File: src/rtl/rv_fetch_pkg.sv
// Shared definitions for the RV32I instruction-fetch stage:
// FSM state encoding, the NOP word and the PC step.
package rv_fetch_pkg;

    typedef enum logic [2:0] {
        ST_IDLE   = 3'd0,
        ST_REQ    = 3'd1,
        ST_WAIT   = 3'd2,
        ST_HOLD   = 3'd3,
        ST_HALTED = 3'd4
    } fetch_state_e;

    localparam logic [31:0] NOP_INST = 32'h0000_0013;
    localparam logic [31:0] PC_INC   = 32'd4;

    // Force a redirect target onto a word boundary.
    function automatic logic [31:0] word_align(input logic [31:0] a);
        return a & ~32'h3;
    endfunction

endpackage

File: src/rtl/if_lat_cnt.sv
// Loadable 2-bit down-counter with zero flag; paces the WAIT state of
// the fetch FSM. Saturates at zero so an extra decrement is harmless.
module if_lat_cnt (
    input  logic       clk,
    input  logic       rst_n,
    input  logic       load_i,
    input  logic [1:0] load_val_i,
    input  logic       dec_i,
    output logic       zero_o
);

    logic [1:0] cnt_q;

    // Load takes priority over decrement.
    always_ff @(posedge clk or negedge rst_n) begin
        if (!rst_n)                      cnt_q <= 2'd0;
        else if (load_i)                 cnt_q <= load_val_i;
        else if (dec_i && cnt_q != 2'd0) cnt_q <= cnt_q - 2'd1;
    end

    assign zero_o = (cnt_q == 2'd0);

endmodule

File: src/rtl/inst_fetch.sv
// Instruction-fetch stage of the multicycle RV32I core. Owns the PC,
// issues reads to a synchronous instruction memory, holds the fetched
// word under a valid/ready handshake, accepts redirects from execute
// and freezes permanently on halt.
// Optional feature macro: IF_MISALIGN_TRAP_EN -- a misaligned redirect
// is refused, sets a sticky misalign_err and halts fetch. Without it the
// target's low two bits are cleared and misalign_err is tied low.
module inst_fetch
    import rv_fetch_pkg::*;
#(
    parameter logic [31:0] RESET_PC     = 32'h0000_0000,
    parameter int          IMEM_AW      = 12,
    parameter int          IMEM_LATENCY = 1
) (
    input  logic               CLK,
    input  logic               RSTn,
    output logic               I_MEM_CSN,
    output logic [IMEM_AW-1:0] I_MEM_ADDR,
    input  logic [31:0]        I_MEM_DI,
    output logic               id_valid,
    input  logic               id_ready,
    output logic [31:0]        inst,
    output logic [31:0]        pc,
    output logic [31:0]        pc_plus4,
    input  logic               redir_valid,
    input  logic [31:0]        redir_pc,
    input  logic               halt,
    output logic               halted,
    output logic               misalign_err
);

    localparam logic [1:0] LAT_LOAD = 2'(IMEM_LATENCY - 1);

    fetch_state_e state_q, state_d;
    logic [31:0]  pc_q, pc_d;       // fetch PC
    logic [31:0]  inst_q, inst_d;   // captured instruction
    logic [31:0]  ipc_q, ipc_d;     // address of captured instruction
    logic         lat_zero;

    if_lat_cnt u_lat_cnt (
        .clk        (CLK),
        .rst_n      (RSTn),
        .load_i     (state_q == ST_REQ),
        .load_val_i (LAT_LOAD),
        .dec_i      (state_q == ST_WAIT),
        .zero_o     (lat_zero)
    );

`ifdef IF_MISALIGN_TRAP_EN
    logic err_q, err_d;

    // Sticky misaligned-redirect flag.
    always_ff @(posedge CLK or negedge RSTn) begin
        if (!RSTn) err_q <= 1'b0;
        else       err_q <= err_d;
    end

    assign misalign_err = err_q;
`else
    assign misalign_err = 1'b0;
`endif

    // State, PC and captured-instruction registers.
    always_ff @(posedge CLK or negedge RSTn) begin
        if (!RSTn) begin
            state_q <= ST_IDLE;
            pc_q    <= RESET_PC;
            inst_q  <= NOP_INST;
            ipc_q   <= RESET_PC;
        end else begin
            state_q <= state_d;
            pc_q    <= pc_d;
            inst_q  <= inst_d;
            ipc_q   <= ipc_d;
        end
    end

    // Next-state logic: normal sequencing first, then redirect and halt
    // override it (halt has the last word, so it wins over both).
    always_comb begin
        state_d = state_q;
        pc_d    = pc_q;
        inst_d  = inst_q;
        ipc_d   = ipc_q;
`ifdef IF_MISALIGN_TRAP_EN
        err_d   = err_q;
`endif
        case (state_q)
            ST_IDLE: state_d = ST_REQ;
            ST_REQ:  state_d = ST_WAIT;
            ST_WAIT: begin
                if (lat_zero) begin
                    inst_d  = I_MEM_DI;
                    ipc_d   = pc_q;
                    state_d = ST_HOLD;
                end
            end
            ST_HOLD: begin
                if (id_ready) begin
                    pc_d    = pc_q + PC_INC;
                    state_d = ST_REQ;
                end
            end
            default: state_d = ST_HALTED;
        endcase

        if (state_q != ST_HALTED) begin
            if (redir_valid) begin
                // An in-flight read is dropped: keep the old inst/pc.
                inst_d = inst_q;
                ipc_d  = ipc_q;
`ifdef IF_MISALIGN_TRAP_EN
                if (redir_pc[1:0] != 2'b00) begin
                    err_d   = 1'b1;
                    pc_d    = pc_q;
                    state_d = ST_HALTED;
                end else begin
                    pc_d    = redir_pc;
                    state_d = ST_REQ;
                end
`else
                pc_d    = word_align(redir_pc);
                state_d = ST_REQ;
`endif
            end
            if (halt) begin
                pc_d    = pc_q;
                inst_d  = inst_q;
                ipc_d   = ipc_q;
`ifdef IF_MISALIGN_TRAP_EN
                err_d   = err_q;
`endif
                state_d = ST_HALTED;
            end
        end
    end

    assign I_MEM_CSN  = (state_q != ST_REQ);
    assign I_MEM_ADDR = pc_q[IMEM_AW-1:0];
    assign id_valid   = (state_q == ST_HOLD);
    assign halted     = (state_q == ST_HALTED);
    assign inst       = inst_q;
    assign pc         = ipc_q;
    assign pc_plus4   = ipc_q + PC_INC;

endmodule

File: config.mk
export PLATFORM = ihp-sg13g2
export DESIGN_NAME = inst_fetch
export DESIGN_NICKNAME = d
export VERILOG_FILES = /design/src/rtl/rv_fetch_pkg.sv /design/src/rtl/if_lat_cnt.sv /design/src/rtl/inst_fetch.sv
export SDC_FILE = /design/constraint.sdc
export NUM_CORES = 1
export LEC_CHECK = 0
export BUFFER_PORTS_ARGS = -buffer_cell sg13g2_buf_2
export CAP_MARGIN = 20
export CORE_ASPECT_RATIO = 0.5
export CORE_MARGIN = 20
export CORE_UTILIZATION = 25
export DETAILED_ROUTE_END_ITERATION = 10
export RECOVER_POWER = 25
export SKIP_CTS_REPAIR_TIMING = 1
export SYNTH_ARGS = -nofsm -noshare
export SYNTH_HDL_FRONTEND = slang
export SYNTH_HIERARCHICAL = 1
export SYNTH_SLANG_ARGS = --single-unit
File: constraint.sdc
create_clock -name CLK -period 1.6 [get_ports CLK]
set_input_delay 0.08 -clock CLK [delete_from_list [all_inputs] [get_ports CLK]]
set_output_delay 0.08 -clock CLK [all_outputs]
set_load 0.1 [all_outputs]
==> results_dict.tcl, run 1 <==
set metrics [dict create \
    fp.dieH_um 179.7 \
    taps 0 \
    power.leakage_uw 1.646 \
    dp_slack_ns -0.01080 \
    report.power.total_uw 6552 \
    largest_net_degree_at_the_start_of_global_routing 17 \
    metal2Wirelength_um 16660 \
    ratio_of_cells_with_drive_above_1_in_the_final_layout_pct 28.26 \
    synth_top_flop_cell "sg13g2_dfrbpq_1" \
    cell_area_after_synthesis_mm2 0.009763 \
    postLayoutSetupSlackWorst_ns -0.1266 \
    dp.final_hpwl_um 20630 \
    tritoncts "built" \
    routedWlPerCell_um 31.11 \
    synth.top_cells.by_area "sg13g2_dfrbpq_1 (49%), sg13g2_mux2_1 (9.1%), sg13g2_o21ai_1 (4.3%)" \
    io-pin-count 181 \
    max_cap_viol_count 0 \
    die_area_mm2 0.05742 \
    first_pass_grt_wire_length_um 37020 \
    min_period_ns 1.727 \
    power_density_mw_per_mm2 498.7 \
    synth_area_per_cell_um2 17.31 \
    clock_latency_ns 0.22 \
    rsz0062_at_grt "yes" \
    syn_to_final_growth_pct 34.57 \
    vdd_drop_max_mv 17.88 \
    grt_pass1_vias 4883 \
    setup.worst_path.end "pc_plus4[31]" \
    tritoncts_num_sinks 97 \
    critical_path.reg2reg.startpoint "state_q[1]$_DFF_PN0_" \
    crit_required_ns 1.52 \
    synth.distinct_cells 35 \
    max_slew_margin_pct 83.34 \
    antenna_violations_before_repair 0 \
    max_used_layer "Metal4" \
    post_synth_inst_count 564 \
    wl_um 25760 \
    final-setup-viol-count 8 \
    postRouteAntennaNets 0 \
    diodes 0 \
    wl_metal4_um 863 \
    final_hold_vios 0 \
    placeableCoreArea_mm2 0.03795 \
    yosysSeqAreaShare_pct 48.67 \
    nets 884 \
    synth_commonest_cells "sg13g2_dfrbpq_1 (97), sg13g2_mux2_1 (49), sg13g2_o21ai_1 (46)" \
    critical_path_arrival_ns 1.65 \
    cp_max_fo 5 \
    via_per_inst 5.935 \
    drt-initial-drc-count 289 \
    skew_ns 0.01539 \
    yosysWarnings 4 \
    buffer_type_at_the_clock_tree_root "sg13g2_buf_16" \
    failed_checks "max-fanout violations, negative setup slack" \
    synth_most_common_cell "sg13g2_dfrbpq_1" \
    clock_tree.buffer_depth 2 \
    timing_worst_slew_pin_value_ns 0.4176 \
    clkTransAtPathRegs_ns 0.03 \
    cp-start-kind "flop" \
    cts_buffers 17 \
    place_congestion 0.4719 \
    yosys.area.top_type_share_pct 48.67 \
    htree_levels 4 \
    overflow 0 \
    detailroute.via_count 4914 \
    global_route.usage.total_pct 5.684 \
    clock.fmax_mhz 579.2 \
    chipWidth_um 319.5 \
    drv_fanout 1 \
    ys_ff_latch 97 \
    drt_pass_1_iters 4 \
    synth_area_leader_cell "sg13g2_dfrbpq_1" \
    run_status "complete, but fails checks" \
    final.period_utilization_pct 107.9 \
    regToRegEndpoint "pc_q[23]$_DFFE_PN0P_" \
    routed-wl-metal3_um 8229 \
    ff2ff_path_depth 9 \
    slew_viol_final 0 \
    floorplan.rows 36 \
    setup.worst_path.start "pc[7]$_DFFE_PN0P_" \
    r2r_setup_slack_ns 0.08 \
    start_util_pct 25.73 \
    timing.hold.worst.class "in -> reg" \
    critical_path_sink_type "primary output" \
    drcViolationCount 0 \
    buffer_ports.inserted 171 \
    path_class "reg -> out" \
]
## flip-flops by register name (all words and copies together), names as in the netlist
signal	cells
pc	30
u_lat_cnt/cnt_q	2
pc_q	30
inst	32
state_q	3
## critical path, stage by stage, from the launching register on
cell and delay, ns:
sg13g2_dfrbpq_2 0.20, sg13g2_nand4_1 0.11, sg13g2_buf_2 0.11, sg13g2_nor4_2 0.13, sg13g2_buf_2 0.13, sg13g2_buf_2 0.09
sg13g2_nand4_1 0.12, sg13g2_buf_4 0.12, sg13g2_nor3_2 0.07, sg13g2_xor2_1 0.20, sg13g2_buf_16 0.14
## kinds of logic after synthesis
logic type	Yosys count	synth area share, %
AND/OR/NAND/NOR	193	19.24
buffers and inverters	99	8.828
flip-flops	97	48.67
AO/OA/AOI/OAI	96	9.769
multiplexers	49	9.107
XOR/XNOR	29	4.312
other	1	0.07434
## where the power goes
part | internal (uW) | switching (uW) | total [uW]
Combinational | 177 | 438 | 615
Clock | 1560 | 777 | 2340
Sequential | 3480 | 116 | 3600
## layer usage
metal,global-route usage [%],vias up
Metal5,0,-
Metal4,0.1472,0
Metal3,7.104,117
Metal2,16.77,2249
Metal1,-,2548
## worst min path at each step
stage	slack [ns]	cells after the start	to	startpoint
after floorplan	0.16	1	inst[0]$_DFFE_PN1P_	I_MEM_DI[0]
after global placement	0.22	2	inst[1]$_DFFE_PN1P_	I_MEM_DI[1]
after detailed placement	0.22	2	inst[1]$_DFFE_PN1P_	I_MEM_DI[1]
after CTS	-0.02	2	inst[1]$_DFFE_PN1P_	I_MEM_DI[1]
after global routing	0.003	2	inst[30]$_DFFE_PN0P_	I_MEM_DI[30]
final	0.05	3	pc_q[31]$_DFFE_PN0P_	redir_pc[31]
## stage by stage
stage / hold WS, ns / area [um2] / cells / TNS (ns) / util, %
floorplan: 0.1613 / 9892 / 572 / -4.696 / -
global placement: 0.2250 / 11940 / 765 / 0 / 31.47
CTS: -0.01675 / 12800 / 797 / -2.455 / 33.72
detailed placement: 0.2229 / 11940 / 765 / -0.01457 / 31.47
global route: 0.002852 / 13140 / 828 / -2.509 / 34.62
finish: 0.04539 / 13140 / 828 / -0.6043 / 34.62
## layout make-up
cell class              count  area (um2)
flip-flops and latches     97        4779
clock buffers              17       771.1
repair buffers            288        3066
multi-input cells         367        4182
inverters                  35       192.3
clock inverters            15       81.65
fillers                  2438       24810
tie cells                   9       65.32
## cell usage in the layout (no fill, tap or decap), types with 9 or more instances in the layout
cell type        netlist  layout
sg13g2_a22oi_1        18      18
sg13g2_a21oi_1        21      21
sg13g2_nand4_1        21      21
sg13g2_nor2_1         38      37
sg13g2_buf_16          0      31
sg13g2_dfrbpq_2        0      15
sg13g2_nor4_1         10       9
sg13g2_dfrbpq_1       97      82
sg13g2_inv_1          34      49
sg13g2_o21ai_1        46      46
sg13g2_mux2_1         49      49
sg13g2_and4_1         16      16
sg13g2_xnor2_1        21      21
sg13g2_tielo           1       9
sg13g2_nand3_1        24      24
sg13g2_and2_1         15      13
sg13g2_buf_2          16     163
sg13g2_nand2_1        28      26
sg13g2_buf_1          35      99
Note: power is estimated with default switching activity, not from simulation.
==> inputs of run 2 (changes only) <==
Settings changed: CORE_MARGIN 20 to not set.
==> run 2 against run 1 <==
Net effect: the run still ends with max-fanout violations, negative setup slack unresolved; clock skew fell by 0.00067 ns; die area shrank 4.3%; worst setup slack better by 0.047 ns; design area fell by 0.82%; non-clock buffer count is 13 lower; clock power about the same; critical path type unchanged; highest routed layer is now Metal5.
==> results_dict.tcl, run 2 (synthesis results as in run 1) <==
set metrics [dict create \
    place_congestion 0.4648 \
    power.leakage_uw 1.648 \
    vdd_drop_max_mv 6.641 \
    clock.fmax_mhz 595.2 \
    cp-start-kind "flop" \
    max_cap_viol_count 0 \
    overflow 0 \
    finalHoldWorstSlack_ns 0.03759 \
    via_per_inst 6.096 \
    drt_pass_1_iters 4 \
    power_density_mw_per_mm2 502.5 \
    fp.dieH_um 174.7 \
    diodes 0 \
    run_status "complete, but fails checks" \
    critical_path_buffers_and_inverters 4 \
    tritoncts_num_sinks 97 \
    rsz0062_at_grt "yes" \
    critical-path-max-stage-delay_ns 0.21 \
    routedWlPerCell_um 31.23 \
    timing_worst_slew_pin_value_ns 0.3641 \
    slew_viol_final 0 \
    final-setup-viol-count 11 \
    buffer_ports.inserted 171 \
    start_util_pct 25.73 \
    drv_fanout 1 \
    crit_required_ns 1.52 \
    dp.final_hpwl_um 20500 \
    cp_max_fo 6 \
    wl_um 25450 \
    mostFrequentLayoutCells "sg13g2_buf_2 (159), sg13g2_buf_1 (90), sg13g2_dfrbpq_1 (82), sg13g2_inv_1 (49), sg13g2_mux2_1 (49)" \
    critical_path_sink_type "primary output" \
    final-instance-count-excl-fill 815 \
    postLayoutSetupSlackWorst_ns -0.08002 \
    critical-path-top-delay-family "simple AND/OR/NAND/NOR gates" \
    postRouteAntennaNets 0 \
    timing.hold.worst.class "in -> reg" \
    drcViolationCount 0 \
    grt_pass1_vias 4797 \
    placeableCoreArea_mm2 0.03795 \
    drt-initial-drc-count 301 \
    floorplan.rows 36 \
    global_route.usage.total_pct 5.973 \
    clock_latency_ns 0.22 \
    clock_tree.buffer_depth 2 \
    min_period_ns 1.680 \
    critical_path_arrival_ns 1.60 \
    slowest_stage "sg13g2_dfrbpq_2" \
    largest_register_ffs 32 \
    tritoncts "built" \
    syn_to_final_growth_pct 33.47 \
    io-pin-count 181 \
    ratio_of_cells_with_drive_above_1_in_the_final_layout_pct 28.34 \
    buffer_type_at_the_clock_tree_root "sg13g2_buf_16" \
    first_pass_grt_wire_length_um 37210 \
    path_class "reg -> out" \
    taps 0 \
    antenna_violations_before_repair 0 \
    post-place-cells 759 \
    cts_buffers 17 \
    htree_levels 4 \
    largest_net_degree_at_the_start_of_global_routing 17 \
    die_area_mm2 0.05495 \
    nets 871 \
    chipWidth_um 314.5 \
    final_common_cell "sg13g2_buf_2" \
    detailroute.via_count 4968 \
    clkTransAtPathRegs_ns 0.03 \
    timing.critical_path.cells "nand4_1, buf_2, nor4_2, buf_2, buf_1, nand4_1, nor3_2, xor2_1, buf_16" \
    max_slew_margin_pct 85.48 \
    skew_ns 0.01473 \
    failed_checks "max-fanout violations, negative setup slack" \
    final.period_utilization_pct 105.0 \
    final_hold_vios 0 \
]
==> run 2: metrics by stage <==
stage / worst slack, ns / utilization [%] / TNS [ns] / total power, uW / instance area, um2
6_report: -0.08002 / 34.34 / -0.5154 / 6548 / 13030
4_1_cts: -0.2583 / 33.69 / -2.783 / 6572 / 12790
5_1_grt: -0.2167 / 34.34 / -2.601 / 6738 / 13030
3_5_place_dp: 0.01908 / 31.44 / 0 / 4234 / 11930
3_3_place_gp: 0.02940 / 31.44 / 0 / 4221 / 11930
2_1_floorplan: -0.3271 / - / -4.696 / 4005 / 9892
==> run 2: cell type report <==
type                    instances  area [um2]
clock buffers                  17       771.1
clock inverters                15       81.65
fillers                      2448       24920
inverters                      35       192.3
multi-input cells             367        4186
flip-flops and latches         97        4779
tie cells                       9       65.32
repair buffers                275        2956
==> run 2: final timing paths <==
kind / from / endpoint / slack, ns / cells past startpoint
min: redir_pc[7] / pc_q[7]$_DFFE_PN0P_ / 0.04 / 3
min in group asynchronous: RSTn / pc_q[22]$_DFFE_PN0P_ / 0.23 / 1
max: pc[3]$_DFFE_PN0P_ / pc_plus4[31] / -0.08 / 9
max reg2reg: pc_q[18]$_DFFE_PN0P_ / pc_q[31]$_DFFE_PN0P_ / 0.11 / 7
min reg2reg: inst[4]$_DFFE_PN1P_ / inst[4]$_DFFE_PN1P_ / 0.28 / 2
max in group asynchronous: RSTn / pc[10]$_DFFE_PN0P_ / 0.81 / 3
==> run 2: tightest hold or removal path, cell delays in order <==
cell	delay [ns]
sg13g2_buf_2	0.06
sg13g2_inv_1	0.03
sg13g2_a221oi_1	0.06
==> run 2: where the power goes <==
part / internal, uW / total [uW] / switching (uW)
Combinational: 177 / 611 / 433
Sequential: 3480 / 3600 / 118
Clock: 1560 / 2340 / 775
==> run 2: layer usage <==
metal | track usage [%] | wire length, um | up-vias
Metal5 | 0 | 1 | -
Metal4 | 0 | 689 | 2
Metal3 | 7.408 | 8491 | 103
Metal2 | 17.56 | 16270 | 2353
Metal1 | - | - | 2510
==> inputs of run 3 (changes only) <==
Clock period 1.6 ns to 1.4 ns, I/O delays scaled along.
==> run 3 against run 2 <==
Net effect: the flow still finishes with violations (max-fanout violations, negative setup slack); total power increased by 14%; worst setup slack got worse by 0.14 ns; sequential cell count unchanged; largest power group unchanged; final cell count increased by 3.9%; critical endpoint unchanged; count of clock-buffer cells in the layout unchanged; highest routed layer is now Metal4; global-route usage about the same; via count increased by 3.6%; first-iteration DRC count increased by 19%; sequential share of layout area decreased by 1.5 points.
==> results_dict.tcl, run 3 (synthesis results as in run 1) <==
set metrics [dict create \
    run_status "complete, but fails checks" \
    failed_checks "max-fanout violations, negative setup slack" \
    clock_tree.buffer_depth 2 \
    power_density_mw_per_mm2 550.8 \
    cts_buffers 17 \
    critical_path.reg2reg.startpoint "pc_q[19]$_DFFE_PN0P_" \
    antenna_violations_before_repair 0 \
    worstHoldStart "redir_pc[7]" \
    dp_slack_ns -0.02435 \
    regToRegEndpoint "pc_q[24]$_DFFE_PN0P_" \
    placeableCoreArea_mm2 0.03795 \
    buffer_type_at_the_clock_tree_root "sg13g2_buf_16" \
    slowest_stage "sg13g2_xor2_1" \
    nets 903 \
    path_common_cell "sg13g2_nand4_1" \
    routedWlPerCell_um 30.34 \
    ratio_of_cells_with_drive_above_1_in_the_final_layout_pct 30.46 \
    detailroute.via_count 5148 \
    critical_path_buffers_and_inverters 2 \
    clock_latency_ns 0.22 \
    crit_required_ns 1.33 \
    clkTransAtPathRegs_ns 0.03 \
    drv_fanout 1 \
    overflow 0 \
    path_class "reg -> out" \
    placed_area_mm2 0.01243 \
    vdd_drop_max_mv 12.54 \
    drcViolationCount 0 \
    tritoncts "built" \
    skew_ns 0.009073 \
    finalSetupTns_ns -3.049 \
    grt_pass1_vias 5047 \
    floorplan.rows 36 \
    final_hold_vios 0 \
    cp-start-kind "flop" \
    start_util_pct 25.73 \
    cp_max_fo 4 \
    chipWidth_um 314.5 \
    min_period_ns 1.617 \
    r2r_setup_slack_ns 0.07 \
    first_pass_grt_wire_length_um 37760 \
    timing_worst_slew_pin_value_ns 0.3956 \
    largest_net_degree_at_the_start_of_global_routing 17 \
    place_congestion 0.4619 \
    diodes 0 \
    fp.dieH_um 174.7 \
    max_cap_viol_count 0 \
    rsz0062_at_grt "yes" \
    clock.fmax_mhz 618.4 \
    timing.critical_path.cells "nand4_1, nor4_2, buf_2, nand4_1, nor3_2, xor2_1, buf_16" \
    global_route.usage.total_pct 6.022 \
    postLayoutSetupSlackWorst_ns -0.2170 \
    critical-path-top-delay-family "simple AND/OR/NAND/NOR gates" \
    taps 0 \
    via_per_inst 6.078 \
    timing.hold.worst.class "in -> reg" \
    tritoncts_num_sinks 97 \
    final_common_cell "sg13g2_buf_2" \
    io-pin-count 181 \
    mostFrequentLayoutCells "sg13g2_buf_2 (164), sg13g2_buf_1 (101), sg13g2_dfrbpq_1 (81), sg13g2_inv_1 (49), sg13g2_mux2_1 (49)" \
    power.leakage_uw 1.630 \
    htree_levels 4 \
    finalInstanceArea_mm2 0.01361 \
    syn_to_final_growth_pct 39.38 \
    fill_cells 2389 \
    dp.final_hpwl_um 20810 \
    critical-path-max-stage-delay_ns 0.21 \
    final-setup-viol-count 21 \
    wl_um 25700 \
    min_delay_path_depth 3 \
    max_slew_margin_pct 84.22 \
    drt-initial-drc-count 358 \
    slew_viol_final 0 \
    whs_endpoint "pc_q[7]$_DFFE_PN0P_" \
    critical_path_sink_type "primary output" \
    largest_register_ffs 32 \
    die_area_mm2 0.05495 \
    final.period_utilization_pct 115.5 \
    critical_path_arrival_ns 1.55 \
    postRouteAntennaNets 0 \
    drt_pass_1_iters 5 \
    ff2ff_path_depth 7 \
    buffer_ports.inserted 171 \
]
run 3: changes by cell type in the layout (fill, tap and decap cells not counted), sizes merged:
cell	change
buf	+32
run 3: metal layers:
layer	GRT usage, %	routed length (um)
Metal5	0	0
Metal4	0.1250	970
Metal3	7.489	8537
Metal2	17.55	16190
run 3: metrics by stage:
step / utilization (%) / instances / total power (uW) / hold WS (ns)
2_1_floorplan: - / 572 / 4577 / 0.1513
3_3_place_gp: 32.75 / 798 / 4842 / 0.2149
3_5_place_dp: 32.75 / 798 / 4863 / 0.2176
4_1_cts: 34.99 / 830 / 7521 / -0.02492
5_1_grt: 35.86 / 847 / 7713 / 0.01423
6_report: 35.86 / 847 / 7495 / 0.04240
run 3: worst max-delay path by stage:
stage | startpoint | to | slack (ns) | cells past startpoint
floorplan | pc[2]$_DFFE_PN0P_ | pc_plus4[31] | -0.52 | 7
global placement | pc_q[16]$_DFFE_PN0P_ | pc_q[24]$_DFFE_PN0P_ | 0.003 | 7
detailed placement | pc[3]$_DFFE_PN0P_ | pc_plus4[16] | -0.02 | 7
CTS | pc[3]$_DFFE_PN0P_ | pc_plus4[16] | -0.28 | 7
global route | pc[5]$_DFFE_PN0P_ | pc_plus4[26] | -0.32 | 8
finish | pc[5]$_DFFE_PN0P_ | pc_plus4[31] | -0.22 | 7
run 3: area by class of cell:
cell class	count	area (um2)	area share, %
Timing Repair Buffer	307	3513	25.81
Inverter	35	192.3	1.413
Clock buffer	17	771.1	5.667
Sequential cell	97	4781	35.13
Clock inverter	15	81.65	0.6000
Tie cell	9	65.32	0.4800
Multi-Input combinational cell	367	4204	30.89
run 3: tightest hold or removal path, stage by stage:
cell	delay (ns)
sg13g2_buf_2	0.06
sg13g2_inv_1	0.04
sg13g2_a221oi_1	0.06
run 3: power by group:
group	switching, uW	internal (uW)
logic	538	215
clock network	866	1780
registers	112	3980
